The PDK used here is ASAP7 with modified .lib files: the timing, capacitance and power values were changed, while the .lef, .gds and wire RC files are unchanged. All results below are for the modified .lib, and differ from what the original PDK gives.

`config.mk`:
```
export PLATFORM = asap7
export DESIGN_NAME = fila_drain_ctrl
export DESIGN_NICKNAME = d
export VERILOG_FILES = /design/src/rtl/fila_pkg.sv /design/src/rtl/drain_timer.sv /design/src/rtl/fila_drain_ctrl.sv
export SDC_FILE = /design/constraint.sdc
export NUM_CORES = 1
export LEC_CHECK = 0
export BUFFER_PORTS_ARGS = -buffer_cell BUFx2_ASAP7_75t_R
export CAP_MARGIN = 30
export CORE_MARGIN = 0.75
export CORE_UTILIZATION = 25
export CORNER = WC
export CTS_CLUSTER_DIAMETER = 10
export DETAILED_ROUTE_END_ITERATION = 10
export RECOVER_POWER = 50
export SLEW_MARGIN = 40
export SYNTH_ARGS = -nofsm -noshare
export SYNTH_HDL_FRONTEND = slang
export SYNTH_SLANG_ARGS = --single-unit
export WC_NLDM_LIB_FILES = /design/modified/asap7sc7p5t_AO_RVT_SS_nldm_211120.lib /design/modified/asap7sc7p5t_INVBUF_RVT_SS_nldm_220122.lib /design/modified/asap7sc7p5t_OA_RVT_SS_nldm_211120.lib /design/modified/asap7sc7p5t_SIMPLE_RVT_SS_nldm_211120.lib /design/modified/asap7sc7p5t_SEQ_RVT_SS_nldm_220123.lib
```
`constraint.sdc`:
```
# times in ps, capacitances in fF
create_clock -name clk_10KHz -period 520 [get_ports clk_10KHz]
set_clock_uncertainty 20 [all_clocks]
set_input_delay 78 -clock clk_10KHz [delete_from_list [all_inputs] [get_ports clk_10KHz]]
set_output_delay 78 -clock clk_10KHz [all_outputs]
set_load 2 [all_outputs]
```
`src/rtl/fila_pkg.sv`:
```
// Shared constants and FSM state type for the fila read-side drain controller.
package fila_pkg;

    localparam int FILA_WORD_W = 8;
    localparam int FILA_DEPTH  = 8;

    typedef enum logic [1:0] {
        IDLE    = 2'd0,
        DEQ     = 2'd1,
        CAPTURE = 2'd2,
        PRESENT = 2'd3
    } drain_state_t;

endpackage

```
`src/rtl/drain_timer.sv`:
```
// Saturating idle counter: counts while inc is high, clears on clr, flags expiry at TIMEOUT-1.
module drain_timer #(
    parameter int TIMEOUT = 16
) (
    input  logic clk,
    input  logic rst_n,
    input  logic clr,
    input  logic inc,
    output logic expired
);

    localparam int CW = $clog2(TIMEOUT);
    localparam logic [CW-1:0] LAST = CW'(TIMEOUT - 1);

    logic [CW-1:0] count_r;

    // Idle count register, held at LAST once reached.
    always_ff @(posedge clk or negedge rst_n) begin
        if (!rst_n) begin
            count_r <= '0;
        end else if (clr) begin
            count_r <= '0;
        end else if (inc && (count_r != LAST)) begin
            count_r <= count_r + CW'(1);
        end else begin
            count_r <= count_r;
        end
    end

    assign expired = (count_r == LAST);

endmodule

```
`src/rtl/fila_drain_ctrl.sv`:
```
// Read-side drain scheduler for the 8-entry fila with valid/ready output.
// Optional idle-timeout drain enabled by defining FILA_DRAIN_TIMEOUT_EN.
module fila_drain_ctrl
    import fila_pkg::*;
#(
    parameter int WORD_W    = FILA_WORD_W,
    parameter int DEPTH     = FILA_DEPTH,
    parameter int THRESHOLD = 4,
    parameter int MAX_BURST = 4,
    parameter int HEADROOM  = 1,
    parameter int TIMEOUT   = 16
) (
    input  logic                       clk_10KHz,
    input  logic                       reset,
    input  logic [$clog2(DEPTH+1)-1:0] len_in,
    input  logic [WORD_W-1:0]          q_data_in,
    input  logic                       flush_in,
    input  logic                       ready_in,
    output logic                       dequeue_out,
    output logic [WORD_W-1:0]          data_out,
    output logic                       valid_out,
    output logic                       ack_out,
    output logic                       busy_out
);

    localparam int LW = $clog2(DEPTH + 1);
    localparam int BW = $clog2(MAX_BURST + 1);
    localparam logic [LW-1:0] THRESH_L = LW'(THRESHOLD);
    localparam logic [LW-1:0] ACK_LIM  = LW'(DEPTH - HEADROOM);
    localparam logic [BW-1:0] MAXB     = BW'(MAX_BURST);

    drain_state_t  state_r, state_s;
    logic [BW-1:0] beats_r, beats_s;
    logic          flush_pend_r, flush_pend_s;
    logic          len_nz_s, flush_any_s, timer_exp_s;

    assign len_nz_s    = (len_in != '0);
    assign flush_any_s = flush_pend_r | flush_in;

`ifdef FILA_DRAIN_TIMEOUT_EN
    logic timer_inc_s;

    // Counting only while idle with a partial fila; anything else restarts it.
    assign timer_inc_s = (state_r == IDLE) && len_nz_s && (len_in < THRESH_L);

    drain_timer #(
        .TIMEOUT (TIMEOUT)
    ) u_timer (
        .clk     (clk_10KHz),
        .rst_n   (reset),
        .clr     (!timer_inc_s),
        .inc     (timer_inc_s),
        .expired (timer_exp_s)
    );
`else
    logic [31:0] unused_timeout_s;
    assign unused_timeout_s = 32'(TIMEOUT);
    assign timer_exp_s      = 1'b0;
`endif

    // Next-state, beat count and pending-flush decisions.
    always_comb begin
        state_s      = state_r;
        beats_s      = beats_r;
        flush_pend_s = flush_any_s;
        case (state_r)
            IDLE: begin
                beats_s = '0;
                if (!len_nz_s) begin
                    flush_pend_s = 1'b0;
                end else begin
                    flush_pend_s = flush_any_s;
                end
                if (len_nz_s && ((len_in >= THRESH_L) || flush_any_s || timer_exp_s)) begin
                    state_s = DEQ;
                end else begin
                    state_s = IDLE;
                end
            end
            DEQ: begin
                beats_s = (beats_r == MAXB) ? beats_r : beats_r + BW'(1);
                state_s = CAPTURE;
            end
            CAPTURE: begin
                state_s = PRESENT;
            end
            PRESENT: begin
                if (!ready_in) begin
                    state_s = PRESENT;
                end else if (len_nz_s && (flush_any_s || (beats_r < MAXB))) begin
                    state_s = DEQ;
                end else begin
                    state_s = IDLE;
                    if (!len_nz_s) begin
                        flush_pend_s = 1'b0;
                    end else begin
                        flush_pend_s = flush_any_s;
                    end
                end
            end
            default: begin
                state_s      = IDLE;
                beats_s      = '0;
                flush_pend_s = 1'b0;
            end
        endcase
    end

    // State, counters and registered outputs (Moore outputs decoded from next state).
    always_ff @(posedge clk_10KHz or negedge reset) begin
        if (!reset) begin
            state_r      <= IDLE;
            beats_r      <= '0;
            flush_pend_r <= 1'b0;
            dequeue_out  <= 1'b0;
            valid_out    <= 1'b0;
            busy_out     <= 1'b0;
            ack_out      <= 1'b0;
            data_out     <= '0;
        end else begin
            state_r      <= state_s;
            beats_r      <= beats_s;
            flush_pend_r <= flush_pend_s;
            dequeue_out  <= (state_s == DEQ);
            valid_out    <= (state_s == PRESENT);
            busy_out     <= (state_s != IDLE);
            ack_out      <= (len_in < ACK_LIM);
            if (state_r == CAPTURE) begin
                data_out <= q_data_in;
            end else begin
                data_out <= data_out;
            end
        end
    end

endmodule
```
`asap7_excerpts/config.mk`:
```
# Some lines of asap7/config.mk
# The design's config.mk overrides what is set with ?=.
export DONT_USE_CELLS          = *x1p*_ASAP7* *xp*_ASAP7*
export DONT_USE_CELLS          += SDF* ICG*
export MIN_ROUTING_LAYER       ?= M2
export MIN_CLK_ROUTING_LAYER   ?= M4
export MAX_ROUTING_LAYER       ?= M7
```
`asap7_excerpts/tech.lef`:
```
# Some lines of asap7/lef/asap7_tech_1x_201209.lef
LAYER M1
  TYPE ROUTING ;
  DIRECTION VERTICAL ;
  PITCH 0.036 ;
  WIDTH 0.018 ;
END M1
LAYER M2
  TYPE ROUTING ;
  DIRECTION HORIZONTAL ;
  WIDTH 0.018 ;
  PITCH 0.045 0.036 ;
END M2
LAYER M3
  TYPE ROUTING ;
  DIRECTION VERTICAL ;
  PITCH 0.036 ;
  WIDTH 0.018 ;
END M3
LAYER M4
  TYPE ROUTING ;
  DIRECTION HORIZONTAL ;
  PITCH 0.048 ;
  WIDTH 0.024 ;
END M4
LAYER M5
  TYPE ROUTING ;
  DIRECTION VERTICAL ;
  PITCH 0.048 ;
  WIDTH 0.024 ;
END M5
LAYER M6
  TYPE ROUTING ;
  DIRECTION HORIZONTAL ;
  PITCH 0.064 ;
  WIDTH 0.032 ;
END M6
LAYER M7
  TYPE ROUTING ;
  DIRECTION VERTICAL ;
  PITCH 0.064 ;
  WIDTH 0.032 ;
  TYPE ROUTING ;
  DIRECTION VERTICAL ;
END M7
# Some lines of asap7/lef/asap7sc7p5t_28_R_1x_220121a.lef
SITE asap7sc7p5t
  CLASS CORE ;
  SIZE 0.054 BY 0.270 ;
END asap7sc7p5t
```
`asap7_excerpts/setRC.tcl`:
```
# Some lines of asap7/setRC.tcl
# kohm/um and fF/um, for estimates until the routed wires are extracted.
set_layer_rc -layer M2 -resistance 4.62311E-02 -capacitance 1.84542E-01
set_layer_rc -layer M3 -resistance 3.63251E-02 -capacitance 1.53955E-01
set_layer_rc -layer M4 -resistance 2.03083E-02 -capacitance 1.89434E-01
set_layer_rc -layer M5 -resistance 1.93005E-02 -capacitance 1.71593E-01
set_layer_rc -layer M6 -resistance 1.18619E-02 -capacitance 1.76146E-01
set_layer_rc -layer M7 -resistance 1.25311E-02 -capacitance 1.47030E-01
set_wire_rc -signal -resistance 3.23151E-02 -capacitance 1.73323E-01
set_wire_rc -clock -resistance 5.13971E-02 -capacitance 1.44549E-01
```
`asap7_excerpts/modified/cells.lib`:
```
/* modified .lib (not the original values) */
/* An excerpt, not the whole library; the values are the modified ones that the flow read. Cells:
   for some kinds of gate, the type with the most instances after synthesis of run 1. It also covers
   part of the worst setup path after layout of run 1. Delay tables are given for some arcs of that
   path, cut to the rows and columns near its slews and loads. The other tables are samples, cut to
   their first index points. Units and nominal conditions, the same in each file, are given once.
   Other cells, attributes and tables are omitted. */
/* /design/modified/asap7sc7p5t_AO_RVT_SS_nldm_211120.lib (modified) */
library (asap7sc7p5t_AO_RVT_SS_nldm_211120) {
  delay_model : table_lookup;
  capacitive_load_unit (1,ff);
  leakage_power_unit : "1pW";
  time_unit : "1ps";
  voltage_unit : "1V";
  nom_voltage : 0.63;
  lu_table_template (delay_template_7x7_x1) {
    variable_1 : input_net_transition;
    variable_2 : total_output_net_capacitance;
  }
  power_lut_template (power_template_7x7_x1) {
    variable_1 : input_transition_time;
    variable_2 : total_output_net_capacitance;
  }
  cell (AO21x1_ASAP7_75t_R) {
    area : 0.08748;
    leakage_power () {
      value : 1037.12;
    }
    pin (Y) {
      direction : output;
      function : "(A1 * A2) + (B)";
      max_capacitance : 46.08;
      timing () {
        related_pin : "A2";
        timing_sense : positive_unate;
        timing_type : combinational;
        cell_rise (delay_template_7x7_x1) {
          index_1 ("20, 40, 80, 160");
          index_2 ("0.72, 1.44");
          values ( \
            "48.2204, 56.8131", \
            "57.421, 66.0932", \
            "69.8193, 78.6557", \
            "87.6902, 96.8043" \
          );
        }
      }
      internal_power () {
        related_pin : "B";
        when : "(!A1 * !A2)";
        rise_power (power_template_7x7_x1) {
          index_1 ("5, 10");
          index_2 ("0.72, 1.44");
          values ( \
            "0.071008, 0.0733374", \
            "0.0689511, 0.0713706" \
          );
        }
      }
    }
    pin (A1) {
      direction : input;
      capacitance : 0.452765;
      rise_capacitance : 0.452765;
      fall_capacitance : 0.446213;
    }
    pin (A2) {
      direction : input;
      capacitance : 0.464862;
      rise_capacitance : 0.464652;
      fall_capacitance : 0.464862;
    }
    pin (B) {
      direction : input;
      capacitance : 0.465644;
      rise_capacitance : 0.4623;
      fall_capacitance : 0.465644;
    }
  }
}
/* /design/modified/asap7sc7p5t_INVBUF_RVT_SS_nldm_220122.lib (modified) */
library (asap7sc7p5t_INVBUF_RVT_SS_nldm_211120) {
  lu_table_template (delay_template_7x7_x1) {
    variable_1 : input_net_transition;
    variable_2 : total_output_net_capacitance;
  }
  cell (BUFx6f_ASAP7_75t_R) {
    area : 0.1458;
    leakage_power () {
      value : 5148.52;
    }
    pin (Y) {
      direction : output;
      function : "A";
      max_capacitance : 184.32;
      timing () {
        related_pin : "A";
        timing_sense : positive_unate;
        timing_type : combinational;
        cell_rise (delay_template_7x7_x1) {
          index_1 ("5, 10");
          index_2 ("2.88, 5.76, 11.52");
          values ( \
            "27.3096, 32.3473, 41.2856", \
            "29.8391, 34.9626, 43.8263" \
          );
        }
      }
    }
    pin (A) {
      direction : input;
      capacitance : 1.20878;
      rise_capacitance : 1.20878;
      fall_capacitance : 1.20746;
    }
  }
  cell (INVx1_ASAP7_75t_R) {
    area : 0.04374;
    leakage_power () {
      value : 898.091;
    }
    pin (Y) {
      direction : output;
      function : "!A";
      max_capacitance : 46.08;
      timing () {
        related_pin : "A";
        timing_sense : negative_unate;
        timing_type : combinational;
        cell_rise (delay_template_7x7_x1) {
          index_1 ("80, 160");
          index_2 ("2.88, 5.76, 11.52");
          values ( \
            "52.9194, 74.7708, 113.762", \
            "71.3535, 101.994, 146.116" \
          );
        }
      }
    }
    pin (A) {
      direction : input;
      capacitance : 0.497739;
      rise_capacitance : 0.497739;
      fall_capacitance : 0.497176;
    }
  }
}
/* /design/modified/asap7sc7p5t_OA_RVT_SS_nldm_211120.lib (modified) */
library (asap7sc7p5t_OA_RVT_SS_nldm_211120) {
  lu_table_template (delay_template_7x7_x1) {
    variable_1 : input_net_transition;
    variable_2 : total_output_net_capacitance;
  }
  power_lut_template (power_template_7x7_x1) {
    variable_1 : input_transition_time;
    variable_2 : total_output_net_capacitance;
  }
  cell (OA21x2_ASAP7_75t_R) {
    area : 0.10206;
    leakage_power () {
      value : 2570.55;
    }
    pin (Y) {
      direction : output;
      function : "(A1 * B) + (A2 * B)";
      max_capacitance : 92.16;
      timing () {
        related_pin : "A1";
        timing_sense : positive_unate;
        timing_type : combinational;
        cell_rise (delay_template_7x7_x1) {
          index_1 ("5, 10, 20");
          index_2 ("1.44, 2.88");
          values ( \
            "41.9742, 50.0393", \
            "44.1025, 52.1787", \
            "48.9012, 56.9388" \
          );
        }
      }
      internal_power () {
        related_pin : "B";
        when : "(!A1 * A2)";
        rise_power (power_template_7x7_x1) {
          index_1 ("5, 10, 20");
          index_2 ("1.44, 2.88");
          values ( \
            "0.156926, 0.163819", \
            "0.15473, 0.161381", \
            "0.151022, 0.157044" \
          );
        }
      }
    }
    pin (A1) {
      direction : input;
      capacitance : 0.471965;
      rise_capacitance : 0.467665;
      fall_capacitance : 0.471965;
    }
    pin (A2) {
      direction : input;
      capacitance : 0.49949;
      rise_capacitance : 0.49949;
      fall_capacitance : 0.498773;
    }
    pin (B) {
      direction : input;
      capacitance : 0.489079;
      rise_capacitance : 0.489079;
      fall_capacitance : 0.483503;
    }
  }
}
/* /design/modified/asap7sc7p5t_SIMPLE_RVT_SS_nldm_211120.lib (modified) */
library (asap7sc7p5t_SIMPLE_RVT_SS_nldm_211120) {
  lu_table_template (delay_template_7x7_x1) {
    variable_1 : input_net_transition;
    variable_2 : total_output_net_capacitance;
  }
  cell (AND2x4_ASAP7_75t_R) {
    area : 0.1458;
    pin (Y) {
      direction : output;
      function : "(A * B)";
      max_capacitance : 184.32;
      timing () {
        related_pin : "B";
        timing_sense : positive_unate;
        timing_type : combinational;
        cell_rise (delay_template_7x7_x1) {
          index_1 ("80, 160");
          index_2 ("5.76, 11.52");
          values ( \
            "59.7645, 71.321", \
            "73.8687, 85.5271" \
          );
        }
      }
    }
    pin (A) {
      direction : input;
      capacitance : 0.924229;
      rise_capacitance : 0.924229;
      fall_capacitance : 0.905268;
    }
    pin (B) {
      direction : input;
      capacitance : 0.887427;
      rise_capacitance : 0.886904;
      fall_capacitance : 0.887427;
    }
  }
  cell (AND3x1_ASAP7_75t_R) {
    area : 0.08748;
    leakage_power () {
      value : 1296.71;
    }
    pin (Y) {
      direction : output;
      function : "(A * B * C)";
      max_capacitance : 46.08;
    }
    pin (A) {
      direction : input;
      capacitance : 0.532208;
      rise_capacitance : 0.530635;
      fall_capacitance : 0.532208;
    }
    pin (B) {
      direction : input;
      capacitance : 0.495799;
      rise_capacitance : 0.495799;
      fall_capacitance : 0.486924;
    }
    pin (C) {
      direction : input;
      capacitance : 0.495033;
      rise_capacitance : 0.495033;
      fall_capacitance : 0.484443;
    }
  }
  cell (NAND2x1_ASAP7_75t_R) {
    area : 0.08748;
    leakage_power () {
      value : 1203.48;
    }
    pin (Y) {
      direction : output;
      function : "(!A) + (!B)";
      max_capacitance : 46.08;
      timing () {
        related_pin : "A";
        timing_sense : negative_unate;
        timing_type : combinational;
        cell_rise (delay_template_7x7_x1) {
          index_1 ("5, 10, 20");
          index_2 ("0.72, 1.44, 2.88");
          values ( \
            "25.2107, 33.2046, 48.8557", \
            "27.9798, 36.0424, 51.7585", \
            "33.9381, 41.9517, 57.6683" \
          );
        }
      }
    }
    pin (A) {
      direction : input;
      capacitance : 0.693674;
      rise_capacitance : 0.693674;
      fall_capacitance : 0.669315;
    }
    pin (B) {
      direction : input;
      capacitance : 0.693333;
      rise_capacitance : 0.693264;
      fall_capacitance : 0.693333;
    }
  }
  cell (NOR2x1_ASAP7_75t_R) {
    area : 0.08748;
    leakage_power () {
      value : 1812.39;
    }
    pin (Y) {
      direction : output;
      function : "(!A * !B)";
      max_capacitance : 46.08;
      timing () {
        related_pin : "A";
        timing_sense : negative_unate;
        timing_type : combinational;
        cell_rise (delay_template_7x7_x1) {
          index_1 ("5, 10, 20");
          index_2 ("0.72, 1.44, 2.88");
          values ( \
            "14.5025, 19.3386, 28.9052", \
            "16.1999, 21.0719, 30.6778", \
            "19.1383, 24.0467, 33.7111" \
          );
        }
      }
    }
    pin (A) {
      direction : input;
      capacitance : 0.714556;
      rise_capacitance : 0.69395;
      fall_capacitance : 0.714556;
    }
    pin (B) {
      direction : input;
      capacitance : 0.726297;
      rise_capacitance : 0.726297;
      fall_capacitance : 0.724988;
    }
  }
  cell (OR4x1_ASAP7_75t_R) {
    area : 0.10206;
    leakage_power () {
      value : 878.008;
    }
    pin (Y) {
      direction : output;
      function : "(A) + (B) + (C) + (D)";
      max_capacitance : 46.08;
      timing () {
        related_pin : "A";
        timing_sense : positive_unate;
        timing_type : combinational;
        cell_rise (delay_template_7x7_x1) {
          index_1 ("5, 10");
          index_2 ("0.72, 1.44");
          values ( \
            "21.8465, 27.3767", \
            "23.9702, 29.5015" \
          );
        }
      }
    }
    pin (A) {
      direction : input;
      capacitance : 0.487509;
      rise_capacitance : 0.487509;
      fall_capacitance : 0.48503;
    }
    pin (B) {
      direction : input;
      capacitance : 0.448694;
      rise_capacitance : 0.443063;
      fall_capacitance : 0.448694;
    }
    pin (C) {
      direction : input;
      capacitance : 0.445151;
      rise_capacitance : 0.438193;
      fall_capacitance : 0.445151;
    }
    pin (D) {
      direction : input;
      capacitance : 0.461952;
      rise_capacitance : 0.453456;
      fall_capacitance : 0.461952;
    }
  }
  cell (TIEHIx1_ASAP7_75t_R) {
    area : 0.04374;
    leakage_power () {
      value : 1.10595;
    }
    pin (H) {
      direction : output;
      function : "1";
    }
  }
}
/* /design/modified/asap7sc7p5t_SEQ_RVT_SS_nldm_220123.lib (modified) */
library (asap7sc7p5t_SEQ_RVT_SS_nldm_220123) {
  lu_table_template (delay_template_7x7) {
    variable_1 : input_net_transition;
    variable_2 : total_output_net_capacitance;
  }
  power_lut_template (passive_power_template_7x1) {
    variable_1 : input_transition_time;
  }
  cell (DFFASRHQNx1_ASAP7_75t_R) {
    area : 0.37908;
    leakage_power () {
      value : 3363.69;
    }
    pin (QN) {
      direction : output;
      function : "IQN";
      max_capacitance : 46.08;
      timing () {
        related_pin : "CLK";
        timing_sense : non_unate;
        timing_type : rising_edge;
        cell_fall (delay_template_7x7) {
          index_1 ("40, 80");
          index_2 ("1.44, 2.88, 5.76");
          values ( \
            "118.475, 134.963, 158.778", \
            "131.296, 147.784, 171.624" \
          );
        }
      }
    }
    pin (CLK) {
      direction : input;
      capacitance : 0.447001;
      rise_capacitance : 0.447001;
      fall_capacitance : 0.446398;
      internal_power () {
        when : "(!D * !RESETN * !SETN * !QN)";
        rise_power (passive_power_template_7x1) {
          index_1 ("5, 10");
          values ( \
            "0.284439, 0.282333" \
          );
        }
      }
    }
    pin (D) {
      direction : input;
      capacitance : 0.543645;
      rise_capacitance : 0.543645;
      fall_capacitance : 0.537344;
    }
    pin (RESETN) {
      direction : input;
      capacitance : 0.725146;
      rise_capacitance : 0.725146;
      fall_capacitance : 0.722098;
    }
    pin (SETN) {
      direction : input;
      capacitance : 1.0572;
      rise_capacitance : 1.0572;
      fall_capacitance : 1.05668;
    }
    ff (IQN,IQNN) {
      clear : "!SETN";
      clocked_on : "CLK";
      next_state : "!D";
      preset : "!RESETN";
    }
  }
}
```
Results with the modified .lib:
# Yosys cells after proc, flatten, opt, wreduce, memory -nomap -nowiden
# Cells that the tools add are included.
# classes
n_mux	10
reduce_logical	9
order_cmp	3
add_sub_neg	1
eq_ne	7
bitwise	1
# op_table
operator	count
one-hot mux 2 bit (4 select lines)	1
equality test 2 bit (second input constant)	3
one-hot mux 3 bit (2 select lines)	1
2-to-1 mux 1 bit	5
equality test 2 x 1 -> 1 bit (second input constant)	2
greater-or-equal comparator 4 x 3 -> 1 bit (second input constant)	1
< comparator 4 x 3 -> 1 bit (second input constant)	1
nonzero test 2 bit	2
nonzero test 4 bit	1
adder 3 x 1 -> 3 bit (second input constant)	1
equality test 3 bit (second input constant)	1
< comparator 3 bit (second input constant)	1
2-to-1 mux 3 bit	1
logical AND 1 bit	2
zero test 2 bit	1
logical OR 1 bit	2
2-to-1 mux 2 bit	1
inequality test 2 bit (second input constant)	1
one-hot mux 1 bit (2 select lines)	1
AND reduction 2 bit	1
OR 1 bit	1
# totals
inputBits	16
elab_cells	39
output_inout_bits	12
ff_bits	18

# Longest topological paths before layout
# Gate-level depths: netlist of run 1.
# depth
depth_word	7
ltp_mapped	5
ltp_nobuf	4

# Worst setup path before layout of run 1
# OpenSTA, ideal clock, no wires.
# synth_timing
path_type	reg2reg
from	reg state_r[1]
to	reg data_out[0]
period_less_slack_ps	382.7
t_arrival_ps	346.3
stages_incl_launch_ff	6
path_buffers	1
slack_ps	137.3
required_time_ps	483.6
setup_time_ps	16.4
cell_sequence	DFFASRHQNx1 INVx3 AND2x4 BUFx6f NOR2x1 AO21x2
# synth_between
elab_chain_cells	1
# synth_lines
element	line_no	source
start: declaration	fila_drain_ctrl.sv:32	drain_state_t state_r, state_s;
start signal: assignment	fila_drain_ctrl.sv:121	state_r <= state_s;
equality test 2 bit	fila_drain_ctrl.sv:128	if (state_r == CAPTURE) begin
end signal: assignment	fila_drain_ctrl.sv:129	data_out <= q_data_in;
end signal: assignment	fila_drain_ctrl.sv:131	data_out <= data_out;
end: declaration	fila_drain_ctrl.sv:20	output logic [WORD_W-1:0] data_out,
# No other way between the ends.
# A chain may end at the register's enable or synchronous reset.

# Worst setup path in the final report of run 1
# layout_timing
from	reg state_r[1]
to	reg data_out[5]
# Same word-level chain as after synthesis.

# The excerpt's cells in the synthesized netlist of run 1
# synth_cell_usage
lib_cell	count	area_um2
DFFASRHQNx1	18	6.823
INVx1	18	0.787
AO21x1	10	0.875
NOR2x1	9	0.787
OA21x2	8	0.816
AND3x1	4	0.350
OR4x1	3	0.306
AND2x4	1	0.146
BUFx6f	1	0.146
NAND2x1	1	0.087
TIEHIx1	1	0.044
other types (9)	12	1.225
all cells	86	12.393

# Worst setup path after layout of run 1, arc by arc
# With extracted wires. A load is pins plus wire; the timer also models wire resistance, so a delay can differ from the table's value at that load.
# layout_launch
path_type	reg2reg
launch_clock_arrival_ps	90.6
# layout_arcs
lib_cell	arc	edges	wire_delay_in_ps	in_slew_ps	fanout	output_load_fF	arc_delay_ps	out_arrival_ps
DFFASRHQNx1	CLK -> QN	rise -> fall	0.0	64.8	8	4.72	157.9	248.5
INVx1	A -> Y	fall -> rise	0.6	94.6	7	4.53	69.6	318.7
AND2x4	B -> Y	rise -> rise	0.2	92.6	16	11.33	72.2	391.0
AO21x1	A2 -> Y	rise -> rise	2.8	58.9	1	0.79	64.1	458.0
# layout_path_end
t_arrival_ps	458.1
required_time_ps	559.3
slack_ps	101.2

Results with the modified .lib:
==> impl_metrics.csv, run 1 <==
group,metric,value,unit
sta,maxSlewViolCount,0,
drt,via_per_inst,4.79,
drt,routedWlPerCell,1.21,um
drt,drc,0,
layout,drive_gt1_frac,0.363,
layout,area_growth_syn_to_layout,36.6,%
global_route,grt_overflow,0,
hold_path,hold_path_class,"input pin to asynchronous set/reset pin",
global_route,grt_max_degree,19,
drt,wl_m2,80,um
layout,final_cell_mix,"BUFx2 (32), INVx1 (19), DFFASRHQNx1 (18), TIEHIx1 (18), AO21x1 (10)",
setup_path,criticalPathCategory,"flip-flop to flip-flop",
drt,first_pass_iters,3,
floorplanning,die_x,8.54,um
drt,via_count,886,
yosys,yosysTopAreaCellShare,0.551,
job,drv_cap,0,
layout,n_antenna_cell,0,
sta,setup_violations,0,
floorplanning,die_h,8.54,um
layout,seqCellArea,6.82,um2
place,portBuffers,27,
floorplanning,pin_count,28,
clock_network,clk_pin_slew,66,ps
setup_path,start_kind,"flip-flop",
setup_path,required,559,ps
global_route,busiest_layer,"M2",
pwr,leakage,0.132,uW
floorplanning,fp.dieArea,72.9,um2
clock_network,cts_buffers,3,
drt,dr_wl_m4,21,um
yosys,yosysWarnings,1,
yosys,ys_ff_latch,18,
global_route,grt_pass1_vias,894,
sta,hold_violations,0,
drt,m3_length,107,um
clock_network,post-cts-setup-buffers,0,
drt,ant_nets,0,
sta,tns,0,ps
clock_network,clkLatencyLatePin,91,ps
pwr,ir_drop,0.00139,V
setup_path,crit_arrival,458,ps
sta,rsz0062_at_grt,"no",
floorplanning,start_util,0.262,
layout,multi_input_area,4.52,um2
global_route,m3_usage,0.0812,
yosys,synth_async_sr_flop_share,1.00,
yosys,synth_area_leaders,"DFFASRHQNx1 (55%), AO21x1 (7.1%), OA21x2 (6.6%)",
sta,fmax,2.39,GHz
sta,period_needed,419,ps
global_route,grt_use_total,0.0406,
global_route,grtUsagem2,0.0840,
outcome,status,"completed",
clock_network,cts.sinks,18,
setup_path,worst_setup_path_end_kind,"flip-flop",
sta,slew_headroom,0.497,
yosys,syn_inst,86,
clock_network,cts_tree,"built",
layout,fin_util,0.357,
yosys,synth_area,12.4,um2
yosys,synth_flop_cell,"DFFASRHQNx1",
pwr,power_density,9460,mW/mm2
floorplanning,core,47.4,um2
clock_network,ctsHtreeMaxLevel,1,
sta,tightest_slew,161,ps
place,gp_congestion,0.483,
sta,fin_crit_sh,0.805,
layout,final_common_cell,"BUFx2",
drt,drt_iter0_markers,11,
yosys,ys_types,20,
layout,fillers,243,
yosys,yosysTopAreaCell,"DFFASRHQNx1",
yosys,synth_area_per_cell,0.144,um2
drt,wl,224,um
yosys,ys_seq_area_frac,0.551,
setup_path,worstPathMaxFanout,16,
place,dp_hpwl,176,um
floorplanning,num_rows,25,
global_route,grt_first_pass_wirelength,363,um
layout,fin_nets,152,
clock_network,clockRootBuffer,"BUFx2",
global_route,grt_util_m4,0.0118,
clock_network,clock_path_buffers,2,
## cells in the mapped netlist (all sizes together), types with 2 or more instances
cell type  count
DFFASRHQN     18
AND4           2
AND3           4
INV           19
OA21           8
AO21          12
NOR2           9
OR4            3
AND2           3
## worst max-delay path: stages (launching register included)
cell         delay (ps)
DFFASRHQNx1         158
INVx1                70
AND2x4               72
AO21x1               64
## registers in the layout, summed over array words and instances (netlist names)
| name | flops |
|---|---|
| ack_out | 1 |
| flush_pend_r | 1 |
| dequeue_out | 1 |
| busy_out | 1 |
| data_out | 8 |
| valid_out | 1 |
| beats_r | 3 |
| state_r | 2 |
## through the flow
step | setup WS [ps] | hold slack, ps | total power [uW] | area, um2 | instances
floorplan | 137 | 25.2 | 128 | 13.1 | 103
global placement | 130 | 89.0 | 142 | 16.4 | 179
detailed placement | 118 | 91.7 | 144 | 16.4 | 179
CTS | 111 | 6.35 | 162 | 17.0 | 185
global route | 82.8 | 1.78 | 167 | 16.9 | 185
finish | 101 | 7.84 | 160 | 16.9 | 185
## what timing repair did
item	CTS	global route
hold buffers	2	0
hold endpoints to repair	19	0
resized for setup	0	0
## cell type report
type / count / share of cell area
Inverter: 19 / 0.0491
Tap cell: 50 / 0.0861
Sequential cell: 18 / 0.403
Timing Repair Buffer: 29 / 0.125
Tie cell: 18 / 0.0465
Multi-Input combinational cell: 47 / 0.267
Clock buffer: 4 / 0.0233
## metal layers
layer / part of all wire / vias to the layer above
M1: - / 359
M2: 0.36 / 469
M3: 0.48 / 43
M4: 0.094 / 15
M5: 0.063 / 0
M6: 0 / 0
M7: 0 / -
## final timing paths
path | from | end | slack, ps | depth (start not counted)
max | state_r[1] | data_out[5] | 101 | 3
min | reset | beats_r[2] | 8 | 2
max reg2reg | state_r[1] | data_out[5] | 101 | 3
min reg2reg | data_out[5] | data_out[5] | 119 | 2
max in group asynchronous | reset | data_out[1] | 425 | 2
min in group clk_10KHz | q_data_in[3] | data_out[3] | 9 | 2
## logic make-up after synthesis
family                 count (synthesis)  share of synthesized area
flip-flops                            18                      0.551
AND/OR/NAND/NOR                       24                      0.180
AO/OA/AOI/OAI                         23                      0.185
buffers and inverters                 20                     0.0812
other                                  1                    0.00353
## power by group
group          switching [uW]  total [uW]  internal (uW)
registers                9.94        77.7           67.7
clock network            10.1        18.8           8.73
logic                    28.5        63.6           35.1
Note: power is estimated with default switching activity, not from simulation.
==> run 2: changes to the inputs <==
==> constraint.sdc (replaced) <==
# times in ps, capacitances in fF
create_clock -name clk_10KHz -period 350 [get_ports clk_10KHz]
set_clock_uncertainty 20 [all_clocks]
set_input_delay 52.5 -clock clk_10KHz [delete_from_list [all_inputs] [get_ports clk_10KHz]]
set_output_delay 52.5 -clock clk_10KHz [all_outputs]
set_load 2 [all_outputs]
Results with the modified .lib:
==> run 2 against run 1 <==
  * The flow now finishes with violations (setup timing)
  * Cell area increased by 15%
  * Final cell count increased by 16%
  * Die area unchanged
  * Maximum frequency increased by 6.8%
  * Wire length increased by 4.9%
  * Core utilization increased by 5.2 points
  * Worst hold slack improved by 6.2 ps
  * Sequential share of layout area decreased by 5.1 points
  * Register-to-register slack got worse by 140 ps
  * Worst setup slack got worse by 140 ps
  * Critical endpoint is now state_r[0]
  * Largest power group is now combinational cells
  * Highest routed layer unchanged
==> impl_metrics.csv, run 2 (synthesis gave the netlist of run 1 again) <==
group,metric,value,unit
outcome,status,"finished with violations",
outcome,failed_checks,"setup timing",
setup_path,cpLargestDelayFamily,"flip-flops",
drt,drc,0,
setup_path,start_kind,"flip-flop",
place,gp_congestion,0.498,
drt,wl,235,um
floorplanning,fp.dieArea,72.9,um2
layout,multi_input_area,4.55,um2
global_route,grt_use_total,0.0431,
pwr,power_density,13900,mW/mm2
global_route,grt_pass1_vias,1001,
drt,via_per_inst,4.67,
layout,seqCellArea,6.82,um2
setup_path,max_stage_delay,165,ps
layout,area_growth_syn_to_layout,56.5,%
global_route,grt_first_pass_wirelength,385,um
global_route,grt_max_degree,19,
drt,via_count,999,
clock_network,clkLatencyLatePin,91,ps
layout,final_common_cell,"BUFx2",
sta,maxSlewViolCount,0,
floorplanning,core,47.4,um2
clock_network,cts.sinks,18,
place,portBuffers,27,
drt,drt_iter0_markers,11,
layout,largest_reg_flops,8,
floorplanning,start_util,0.262,
clock_network,cts_buffers,3,
clock_network,clock_path_buffers,2,
sta,fin_crit_sh,1.12,
setup_path,worstPathMaxFanout,7,
setup_path,path_cells,"OR4x1, AND2x2, OA33x2",
floorplanning,die_h,8.54,um
layout,fin_nets,181,
sta,rsz0062_at_grt,"yes",
drt,dr_wl_m4,25,um
setup_path,worst_setup_path_end_kind,"flip-flop",
floorplanning,die_x,8.54,um
clock_network,cts_tree,"built",
sta,setup_violations,18,
sta,fin_ws,-42.1,ps
sta,tightest_slew,159,ps
clock_network,clk_pin_slew,64,ps
place,dp_hpwl,181,um
floorplanning,pin_count,28,
place,dp.cells,184,
layout,drive_gt1_frac,0.488,
layout,final_cell_mix,"BUFx2 (46), DFFASRHQNx1 (18), TIEHIx1 (18)",
pwr,total_power,269,uW
layout,n_antenna_cell,0,
sta,holdWs,14.1,ps
hold_path,hold_path_class,"input pin to asynchronous set/reset pin",
layout,reg_top3,"data_out (8), beats_r (3), state_r (2)",
setup_path,critical-path-slowest-cell,"DFFASRHQNx1",
layout,top_register,"data_out",
pwr,leakage,0.170,uW
setup_path,crit_arrival,467,ps
floorplanning,num_rows,25,
drt,wl_m2,85,um
drt,routedWlPerCell,1.10,um
layout,finalNonFillerCells,214,
global_route,grt_overflow,0,
drt,ant_nets,0,
sta,slew_headroom,0.502,
setup_path,critPathBufInv,0,
clock_network,ctsHtreeMaxLevel,1,
sta,hold_violations,0,
setup_path,criticalPathCategory,"flip-flop to flip-flop",
setup_path,required,425,ps
layout,fillers,230,
pwr,ir_drop,0.00245,V
sta,fmax,2.55,GHz
sta,period_needed,392,ps
job,drv_cap,0,
layout,fin_util,0.409,
drt,first_pass_iters,3,
clock_network,clockRootBuffer,"BUFx2",
drt,m3_length,115,um
## run 2: per-stage QoR
stage / area (um2) / setup WS, ps / setup TNS [ps]
after floorplan: 13.1 / -32.3 / -293
after global placement: 16.8 / -36.8 / -274
after detailed placement: 16.8 / -40.2 / -325
after CTS: 18.9 / -41.4 / -379
after global routing: 19.4 / -54.4 / -700
final: 19.4 / -42.1 / -391
## run 2: worst register-to-register path, delay by kind of cell (launching register included)
| kind | cells | stage delay (ps) |
|---|---|---|
| AO/OA/AOI/OAI | 1 | 83 |
| flip-flops | 1 | 165 |
| AND/OR/NAND/NOR | 2 | 129 |
## run 2: per-layer routing
layer / up-vias / share of wire / GRT usage
M1: 417 / - / -
M2: 523 / 0.36 / 0.0882
M3: 45 / 0.49 / 0.0903
M4: 14 / 0.11 / 0.0112
M5: 0 / 0.038 / 0.0193
M6: 0 / 0 / 0
M7: - / 0 / 0
## run 2: repair_timing
item                                    in CTS  in global routing
resized for setup                           11                  5
hold endpoints to repair                    28                  0
setup buffers                                7                  5
endpoints found under the setup margin      23                 27
pin swaps                                    5                  0
hold buffers                                14                  0
## run 2: final cells by class
cell class | instances | share of cell area
tap | 50 | 0.0752
inverter | 19 | 0.0451
multi-input combinational | 47 | 0.235
clock buffer | 4 | 0.0203
sequential | 18 | 0.352
tie | 18 | 0.0406
timing repair buffer | 58 | 0.232
## run 2: report_power, final
part / switching, uW / internal (uW)
Combinational: 51.2 / 75.5
Sequential: 13.8 / 101
Clock: 14.6 / 13.0
## run 2: worst paths after layout
| path | startpoint | endpoint | slack (ps) | depth (start not counted) |
|---|---|---|---|---|
| max | state_r[1] | state_r[0] | -42 | 3 |
| max in group asynchronous | reset | data_out[1] | 247 | 3 |
| min | reset | beats_r[2] | 14 | 3 |
| max reg2reg | state_r[1] | state_r[0] | -42 | 3 |
| min reg2reg | beats_r[2] | beats_r[2] | 136 | 2 |
| min in group clk_10KHz | flush_in | flush_pend_r | 15 | 3 |
